--- src/rtl/fetch_pkg.sv ---
// Shared types and constants for the decode-side fetch queue.
package fetch_pkg;

    localparam int XLEN = 64;
    localparam int ILEN = 32;

    // addi x0,x0,0 presented to decode whenever the queue is empty
    localparam logic [ILEN-1:0] NOP_INSTR = 32'h0000_0013;

    typedef struct packed {
        logic [XLEN-1:0] pc;
        logic [ILEN-1:0] instr;
    } fq_entry_t;

    function automatic logic [XLEN-1:0] pc_plus4(input logic [XLEN-1:0] pc);
        return pc + 64'd4;
    endfunction

endpackage

--- src/rtl/fq_ptr_chk.sv ---
// Consistency checks between the queue pointers and the occupancy count.
module fq_ptr_chk #(
    parameter int  DEPTH = 4,
    localparam int PW    = $clog2(DEPTH),
    localparam int CW    = PW + 1
) (
    input logic          clk,
    input logic          rst,
    input logic [PW-1:0] wr_ptr,
    input logic [PW-1:0] rd_ptr,
    input logic [CW-1:0] count
);

    a_count_bound: assert property (@(posedge clk) disable iff (!rst)
        count <= CW'(DEPTH));

    // At full the pointers coincide, matching count modulo DEPTH
    a_ptr_diff: assert property (@(posedge clk) disable iff (!rst)
        PW'(wr_ptr - rd_ptr) == count[PW-1:0]);

endmodule

--- src/rtl/fq_ptr_ctrl.sv ---
// Read/write pointers and occupancy for the fetch queue; flush wins over enq/deq.
module fq_ptr_ctrl #(
    parameter int  DEPTH = 4,
    localparam int PW    = $clog2(DEPTH),
    localparam int CW    = PW + 1
) (
    input  logic          clk,
    input  logic          rst,
    input  logic          valid_f,
    input  logic          ready_d,
    input  logic          flush,
    output logic          ready_f,
    output logic          valid_d,
    output logic          enq,
    output logic [PW-1:0] wr_ptr,
    output logic [PW-1:0] rd_ptr,
    output logic [CW-1:0] count
);

    logic [PW-1:0] wr_ptr_r;
    logic [PW-1:0] rd_ptr_r;
    logic [CW-1:0] count_r;
    logic          ready_f_s;
    logic          valid_d_s;
    logic          enq_s;
    logic          deq_s;

    // Handshake qualifiers derived from registered occupancy only
    always_comb begin
        ready_f_s = (count_r < CW'(DEPTH));
        valid_d_s = (count_r != {CW{1'b0}});
        enq_s     = valid_f & ready_f_s & ~flush;
        deq_s     = valid_d_s & ready_d & ~flush;
    end

    // Pointer and occupancy state
    always_ff @(posedge clk or negedge rst) begin
        if (!rst) begin
            wr_ptr_r <= {PW{1'b0}};
            rd_ptr_r <= {PW{1'b0}};
            count_r  <= {CW{1'b0}};
        end else if (flush) begin
            wr_ptr_r <= {PW{1'b0}};
            rd_ptr_r <= {PW{1'b0}};
            count_r  <= {CW{1'b0}};
        end else begin
            // DEPTH is a power of two, so the pointers wrap on their own
            if (enq_s) begin
                wr_ptr_r <= wr_ptr_r + PW'(1);
            end
            if (deq_s) begin
                rd_ptr_r <= rd_ptr_r + PW'(1);
            end
            case ({enq_s, deq_s})
                2'b10:   count_r <= count_r + CW'(1);
                2'b01:   count_r <= count_r - CW'(1);
                default: count_r <= count_r;
            endcase
        end
    end

    assign ready_f = ready_f_s;
    assign valid_d = valid_d_s;
    assign enq     = enq_s;
    assign wr_ptr  = wr_ptr_r;
    assign rd_ptr  = rd_ptr_r;
    assign count   = count_r;

endmodule

--- src/rtl/fetch_queue.sv ---
// Decode-side circular FIFO of fetched (PC, Instr) pairs with valid/ready handshake and flush.
module fetch_queue
    import fetch_pkg::*;
#(
    parameter int              DEPTH     = 4,
    parameter logic [ILEN-1:0] NOP_INSTR = fetch_pkg::NOP_INSTR
) (
    input  logic                       clk,
    input  logic                       rst,
    input  logic                       Valid_F,
    input  logic [XLEN-1:0]            PC_F,
    input  logic [ILEN-1:0]            Instr_F,
    output logic                       Ready_F,
    input  logic                       Flush,
    output logic                       Valid_D,
    input  logic                       Ready_D,
    output logic [XLEN-1:0]            PC_D,
    output logic [XLEN-1:0]            PCPlus4_D,
    output logic [ILEN-1:0]            Instr_D,
    output logic [$clog2(DEPTH):0]     Count
);

    localparam int PW = $clog2(DEPTH);

    fq_entry_t     mem_r [DEPTH];
    fq_entry_t     head_s;
    logic          enq_s;
    logic [PW-1:0] wr_ptr_s;
    logic [PW-1:0] rd_ptr_s;

    fq_ptr_ctrl #(.DEPTH(DEPTH)) u_ptr_ctrl (
        .clk     (clk),
        .rst     (rst),
        .valid_f (Valid_F),
        .ready_d (Ready_D),
        .flush   (Flush),
        .ready_f (Ready_F),
        .valid_d (Valid_D),
        .enq     (enq_s),
        .wr_ptr  (wr_ptr_s),
        .rd_ptr  (rd_ptr_s),
        .count   (Count)
    );

    fq_ptr_chk #(.DEPTH(DEPTH)) u_ptr_chk (
        .clk    (clk),
        .rst    (rst),
        .wr_ptr (wr_ptr_s),
        .rd_ptr (rd_ptr_s),
        .count  (Count)
    );

    // Entry storage; contents are don't-care until written, so no reset
    always_ff @(posedge clk) begin
        if (enq_s) begin
            mem_r[wr_ptr_s] <= '{pc: PC_F, instr: Instr_F};
        end
    end

    // Head presentation: stale storage is masked to 0 / NOP while empty
    always_comb begin
        head_s = mem_r[rd_ptr_s];
        if (Valid_D) begin
            PC_D    = head_s.pc;
            Instr_D = head_s.instr;
        end else begin
            PC_D    = {XLEN{1'b0}};
            Instr_D = NOP_INSTR;
        end
    end

    assign PCPlus4_D = pc_plus4(PC_D);

endmodule

--- config.mk ---
export PLATFORM = ihp-sg13g2
export DESIGN_NAME = fetch_queue
export DESIGN_NICKNAME = d
export VERILOG_FILES = /design/src/rtl/fetch_pkg.sv /design/src/rtl/fq_ptr_chk.sv /design/src/rtl/fq_ptr_ctrl.sv /design/src/rtl/fetch_queue.sv
export SDC_FILE = /design/constraint.sdc
export NUM_CORES = 1
export LEC_CHECK = 0
export BUFFER_PORTS_ARGS = -buffer_cell sg13g2_buf_1
export CAP_MARGIN = 0
export CORE_ASPECT_RATIO = 1.5
export CORE_MARGIN = 22
export CORE_UTILIZATION = 50
export CTS_BUF_LIST = sg13g2_buf_8
export DETAILED_ROUTE_END_ITERATION = 12
export GPL_TIMING_DRIVEN = 0
export PLACE_DENSITY = 0.75
export SLEW_MARGIN = 5
export SYNTH_ARGS = -nofsm -noshare
export SYNTH_HDL_FRONTEND = slang
export SYNTH_SLANG_ARGS = --single-unit
export TNS_END_PERCENT = 1
--- constraint.sdc ---
create_clock -name clk -period 1.8 [get_ports clk]
set_input_delay 0.27 -clock clk [delete_from_list [all_inputs] [get_ports clk]]
set_output_delay 0.27 -clock clk [all_outputs]
set_load 0.05 [all_outputs]
==> results.yml, run 1 <==
timing:
  maxSlewHeadroom_pct: 85.1
  hold_viol_final: 0
  skew_ns: 0.00871
  tightest_slew_ns: 0.374
  fmax_mhz: 352
  drv_fanout: 0
  period_share_pct: 158
  rsz0062_at_grt: "yes"
  setup_viol: 151
  period_needed_ns: 2.84
  maxSlewViolCount: 0
  setup_slack_ns: -1.04
floorplanning:
  num_rows: 87
  tap-cell-count: 0
  initial_core_util_pct: 50.3
  ios: 266
  dieArea_sq_um: 98700
  die_h_um: 374
  core_area_sq_um: 72100
  die_w_um: 264
cts:
  clock-sinks: 391
  cts-root-buf: "buf_8"
  h-tree-depth: 3
  cts.clk_slew.worst_paths_ns: 0.03
  numCtsBuffers: 58
  cts_buffer_depth: 3
  cts_hold_buf: 0
  worstSkewPairLatency_ns: 0.33
  cts_tree: "done"
drt:
  finalWirelength_um: 89900
  wl_metal3_um: 40700
  antenna_left: 0
  dr.pass1.iters: 4
  vias_per_cell: 6.05
  drc: 0
  metal4_length_um: 1970
  wl_per_cell_um: 39.2
  drt_iter0_markers: 698
  num_vias: 13900
  metal2_length_um: 47300
layout:
  stdcell_area_sq_um: 48300
  layout-drive-gt1-share_pct: 22.3
  finalNetCount: 2387
  finish.utilization_pct: 67.0
  area_growth_pct: 33.2
  antenna_cells: 0
yosys:
  synth.most_common_cell: "mux2_1"
  yosys_warnings: 1
  syn_avg_cell_area_sq_um: 25.2
  synth_area_leaders: "dfrbpq_1 (53%), mux2_1 (20%), mux4_1 (11%)"
  yosysSeqAreaShare_pct: 52.8
  synth_common_cells: "mux2_1 (396), dfrbpq_1 (391), mux4_1 (100)"
  synth_seq_cells: 391
  synthesis.instances: 1438
  synth_top_flop_cell: "dfrbpq_1"
  syn_area_sq_um: 36300
  synth_top_area_cell: "dfrbpq_1"
  synth_top_area_share_pct: 52.8
  synthDistinctLibCells: 39
setup_path:
  cp-startpoint: "u_ptr_ctrl.rd_ptr[0]"
  reg2regPathDepth: 18
  crit_type: "reg2out"
  setup.worst_path.start_class: "register"
  crit_fanout: 8
  crit_arrival_ns: 2.57
  cp.required_ns: 1.53
  timing.rr.start: "u_ptr_ctrl.rd_ptr[0]"
  end_kind: "primary output"
run_status:
  outcome: "finished with violations"
  violations: "negative setup slack"
placement:
  pre_cts_ws_ns: -4.21
  dpl_cell_area_sq_um: 41700
  hpwl_um: 68300
  place.gp.congestion: 0.578
  numPortBuffers: 262
power_and_ir_drop:
  p_switching_w: 0.00597
  p_per_area_nw_per_um2: 560
  p_int_w: 0.0211
  p_seq_share_pct: 59.1
  comb_power_share_pct: 22.8
  max-vdd-ir-drop_mv: 13.8
  clkPwrFrac_pct: 18.1
  netSwitchingFraction_pct: 22.1
  cellLeakagePower_nw: 1980
global_routing:
  busiest_layer: "Metal2"
  grt_max_degree: 9
  grt.metal3_usage_pct: 18.9
  antenna_found_initial: 0
  grt_pass1_vias: 14800
  grt_pass1_wl_um: 127000
  grtUsagemetal4_pct: 0.163
  grt_overflow: 0
  grtUsagemetal2_pct: 29.1
  track_usage_pct: 11.8
hold_path:
  worst_hold_path_type: "in2reg"
  min_delay_path_depth: 2
  hold_start: "Flush"
job:
  drv_cap: 0
## sequential cells by signal, summed over array words and instances (netlist names)
register and count:
mem_r 384, u_ptr_ctrl.count 3, u_ptr_ctrl.rd_ptr 2, u_ptr_ctrl.wr_ptr 2
## critical path, cell delays in order (launching register included)
cell and delay, ns:
dfrbpq_2 0.20, buf_16 0.08, buf_2 0.09, buf_1 0.08, mux4_1 0.21, and4_1 0.21
and4_1 0.19, buf_8 0.10, nand4_1 0.18, buf_8 0.14, buf_1 0.08, buf_8 0.08
buf_4 0.12, nor3_2 0.17, xor2_1 0.16, buf_4 0.16
## logic make-up after synthesis
logic type,Yosys count,share of synthesized area (%)
mux,496,30.3
flops,391,52.8
simple gates,310,8.40
buf+inv,163,5.63
xor+xnor,55,2.20
compound gates,22,0.610
other cells,1,0.0200
## final timing paths
path,endpoint,slack (ns)
worst min-delay path,u_ptr_ctrl.wr_ptr[1],0.11
worst max-delay path,PCPlus4_D[51],-1.04
worst min register to register,mem_r[2][3],0.32
min in group asynchronous,u_ptr_ctrl.rd_ptr[0],0.31
worst max register to register,u_ptr_ctrl.rd_ptr[1],0.03
max in group asynchronous,u_ptr_ctrl.count[1],1.47
## layout make-up
type,instances,area [sq um]
Buffer,131,2540
Clock buffer,65,1530
Clock inverter,1,5.44
Fill cell,2981,23800
Inverter,26,167
Multi-Input combinational cell,883,15300
Sequential cell,391,19200
Tie cell,384,2790
Timing Repair Buffer,411,6830
## metal layers
| layer | share of wire, % | vias up |
|---|---|---|
| Metal5 | 0.0067 | - |
| Metal4 | 2.2 | 4 |
| Metal3 | 45 | 270 |
| Metal2 | 53 | 6651 |
| Metal1 | - | 6940 |
## power by group through the flow
stage	Clock, W	Combinational [W]	Sequential, W
3_3_place_gp	0	0.00469	0.0160
6_report	0.00490	0.00616	0.0160
4_1_cts	0.00488	0.00592	0.0160
2_1_floorplan	0	0.00375	0.0157
3_5_place_dp	0	0.00486	0.0161
5_1_grt	0.00518	0.00648	0.0161
## repair_timing
action,4_1_cts,5_1_grt
setup buffers,45,20
endpoints found under the setup margin,319,287
gates resized for setup,674,82
cloned,0,0
pin swaps,47,26
hold endpoints to repair,0,0
## placed cells by master, fill, tap and decap left out, types with 40 or more instances in the layout
master / instances
buf_16: 66
buf_2: 60
xor2_1: 40
buf_1: 187
dfrbpq_1: 386
and2_1: 56
buf_8: 192
mux2_1: 394
mux4_1: 100
buf_4: 102
nand2_1: 51
tiehi: 384
## through the flow
step / power [W] / cells / TNS [ns] / hold slack, ns
after global placement: 0.0206 / 2083 / -66.43 / 0.308
after CTS: 0.0268 / 2275 / -90.55 / 0.0782
after global routing: 0.0278 / 2292 / -112.37 / 0.0759
final: 0.0270 / 2292 / -88.41 / 0.112
after detailed placement: 0.0209 / 2168 / -440.94 / 0.309
after floorplan: 0.0194 / 1821 / -10.34 / 0.299
(Power assumes the default switching activity.)
==> inputs of run 2 (changes only) <==
--- a/config.mk
+++ b/config.mk
@@ -13,7 +13,7 @@
 export CTS_BUF_LIST = sg13g2_buf_8
 export DETAILED_ROUTE_END_ITERATION = 12
 export GPL_TIMING_DRIVEN = 0
-export PLACE_DENSITY = 0.75
+export PLACE_DENSITY = 0.72
 export SLEW_MARGIN = 5
 export SYNTH_ARGS = -nofsm -noshare
 export SYNTH_HDL_FRONTEND = slang
==> constraint.sdc (replaced) <==
create_clock -name clk -period 3.46 [get_ports clk]
set_input_delay 0.519 -clock clk [delete_from_list [all_inputs] [get_ports clk]]
set_output_delay 0.519 -clock clk [all_outputs]
set_load 0.05 [all_outputs]
==> run 2 against run 1 <==
The flow now finishes without violations. Critical path type unchanged. Count of clock-buffer cells in the layout unchanged. Via count fell by 3.3%. Final cell count decreased by 2.2%. Highest routed layer unchanged. Global-route usage decreased by 0.64 points. Combinational power down 57%.
==> results.yml, run 2 (synthesized netlist as in run 1, its figures left out) <==
setup_path:
  worst-path-buf-inv: 10
  crit_arrival_ns: 2.78
  cp.required_ns: 2.94
  crit_fanout: 8
  path_cells: "buf_8, buf_16, buf_4, buf_16, buf_2, mux4_1, buf_1, nor3_1, nand4_1, buf_8, buf_16, buf_2, nor4_2, mux2_1, buf_1"
  crit_type: "reg2out"
  setup.worst_path.start_class: "register"
  end_kind: "primary output"
  critPathMaxStageDelay_ns: 0.20
  cp_slowest_cell: "dfrbpq_1"
  crit_top_cell: "buf_16"
  path_delay_family: "buffers and inverters"
timing:
  tightest_slew_ns: 0.449
  drv_fanout: 0
  hold_viol_final: 0
  worst_hold_slack_ns: 0.317
  fmax_mhz: 303
  setup_slack_ns: 0.156
  maxSlewHeadroom_pct: 82.1
  setup_viol: 0
  maxSlewViolCount: 0
  period_share_pct: 95.5
  period_needed_ns: 3.30
  skew_ns: 0.0106
drt:
  wl_per_cell_um: 37.8
  num_vias: 13400
  finalWirelength_um: 84800
  drc: 0
  dr.pass1.iters: 5
  vias_per_cell: 5.98
  antenna_left: 0
  drt_iter0_markers: 728
cts:
  cts_buffer_depth: 3
  worstSkewPairLatency_ns: 0.32
  clock-sinks: 391
  cts_tree: "done"
  cts_hold_buf: 0
  numCtsBuffers: 58
  cts.clk_slew.worst_paths_ns: 0.04
  cts-root-buf: "buf_8"
  h-tree-depth: 3
power_and_ir_drop:
  cellLeakagePower_nw: 2080
  p_per_area_nw_per_um2: 307
  max-vdd-ir-drop_mv: 5.81
layout:
  antenna_cells: 0
  layout.cells.most_common: "mux2_1"
  finish.utilization_pct: 60.7
  finalNetCount: 2336
  layout-drive-gt1-share_pct: 11.3
  reg_top3: "mem_r: 384 flops, u_ptr_ctrl.count: 3 flops"
  largest_register: "mem_r"
  layout_common_cells: "mux2_1 (396), dfrbpq_1 (390), tiehi (384)"
  area_growth_pct: 20.7
  stdcell_area_sq_um: 43800
  largest_reg_flops: 384
placement:
  pre_cts_ws_ns: -2.75
  dpl_cell_area_sq_um: 41600
  numPortBuffers: 262
  hpwl_um: 67900
  place.gp.congestion: 0.567
floorplanning:
  core_area_sq_um: 72100
  initial_core_util_pct: 50.3
  ios: 266
  die_w_um: 264
  die_h_um: 374
  tap-cell-count: 0
  num_rows: 87
  dieArea_sq_um: 98700
global_routing:
  antenna_found_initial: 0
  grt_overflow: 0
  grt_pass1_wl_um: 120000
  track_usage_pct: 11.1
  grt_pass1_vias: 14600
  grt_max_degree: 9
job:
  drv_cap: 0
hold_path:
  worst_hold_path_type: "reg2reg"
run_status:
  outcome: "finished, final reports clean"
run 2: cell count changes in the layout (fill, tap and decap cells not counted), sizes merged:
cell / before / now
buf: 607 / 556
run 2: report_power, final:
group | internal [W] | total [W] | switching, W
registers | 0.00780 | 0.00830 | 0.000499
logic | 0.00131 | 0.00262 | 0.00131
clock network | 0.00138 | 0.00252 | 0.00114
run 2: cell type report:
| class | instances | area, sq um |
|---|---|---|
| tie cells | 384 | 2790 |
| repair buffers | 354 | 3100 |
| fillers | 3491 | 28400 |
| plain buffers | 137 | 1940 |
| multi-input cells | 883 | 15100 |
| clock inverters | 1 | 5.44 |
| inverters | 26 | 152 |
| clock buffers | 65 | 1530 |
| flip-flops and latches | 391 | 19200 |
run 2: routing by layer:
| metal | GRT usage, % | vias up | wire, um |
|---|---|---|---|
| Metal2 | 26.3 | 6362 | 42600 |
| Metal5 | 0 | - | 10 |
| Metal3 | 18.9 | 206 | 40700 |
| Metal4 | 0.0309 | 2 | 1500 |
| Metal1 | - | 6833 | - |
run 2: path summary, 6_finish.rpt:
check | from | end | slack (ns) | depth (start not counted)
hold / removal | mem_r[3][32] | mem_r[3][32] | 0.32 | 1
setup / recovery | u_ptr_ctrl.rd_ptr[1] | PCPlus4_D[39] | 0.16 | 15
setup reg to reg | u_ptr_ctrl.count[2] | mem_r[2][55] | 1.22 | 12
min in group asynchronous | rst | u_ptr_ctrl.rd_ptr[0] | 0.55 | 1
max in group asynchronous | rst | u_ptr_ctrl.count[1] | 2.89 | 1
hold reg to reg | mem_r[3][32] | mem_r[3][32] | 0.32 | 1
run 2: repair_timing:
action / 4_1_cts / 5_1_grt
resized for setup: 124 / 21
pin swaps: 1 / 6
setup endpoints to repair: 149 / 72
setup buffers: 2 / 5
run 2: through the flow:
| stage | total power (W) | setup TNS, ns | instances |
|---|---|---|---|
| 6_report | 0.0134 | 0 | 2241 |
| 3_3_place_gp | 0.0107 | 0 | 2083 |
| 2_1_floorplan | 0.0101 | 0 | 1821 |
| 5_1_grt | 0.0139 | -0.000628 | 2241 |
| 3_5_place_dp | 0.0109 | -166.56 | 2168 |
| 4_1_cts | 0.0134 | -0.00656 | 2236 |
run 2: worst register-to-register path, stage delays in order (launching register included):
cell	delay, ns
dfrbpq_1	0.20
buf_8	0.09
nand2b_1	0.08
buf_2	0.11
nor2_1	0.12
nand2_1	0.09
nor2_1	0.06
buf_2	0.18
buf_2	0.15
buf_1	0.32
buf_2	0.20
buf_1	0.29
mux2_1	0.23
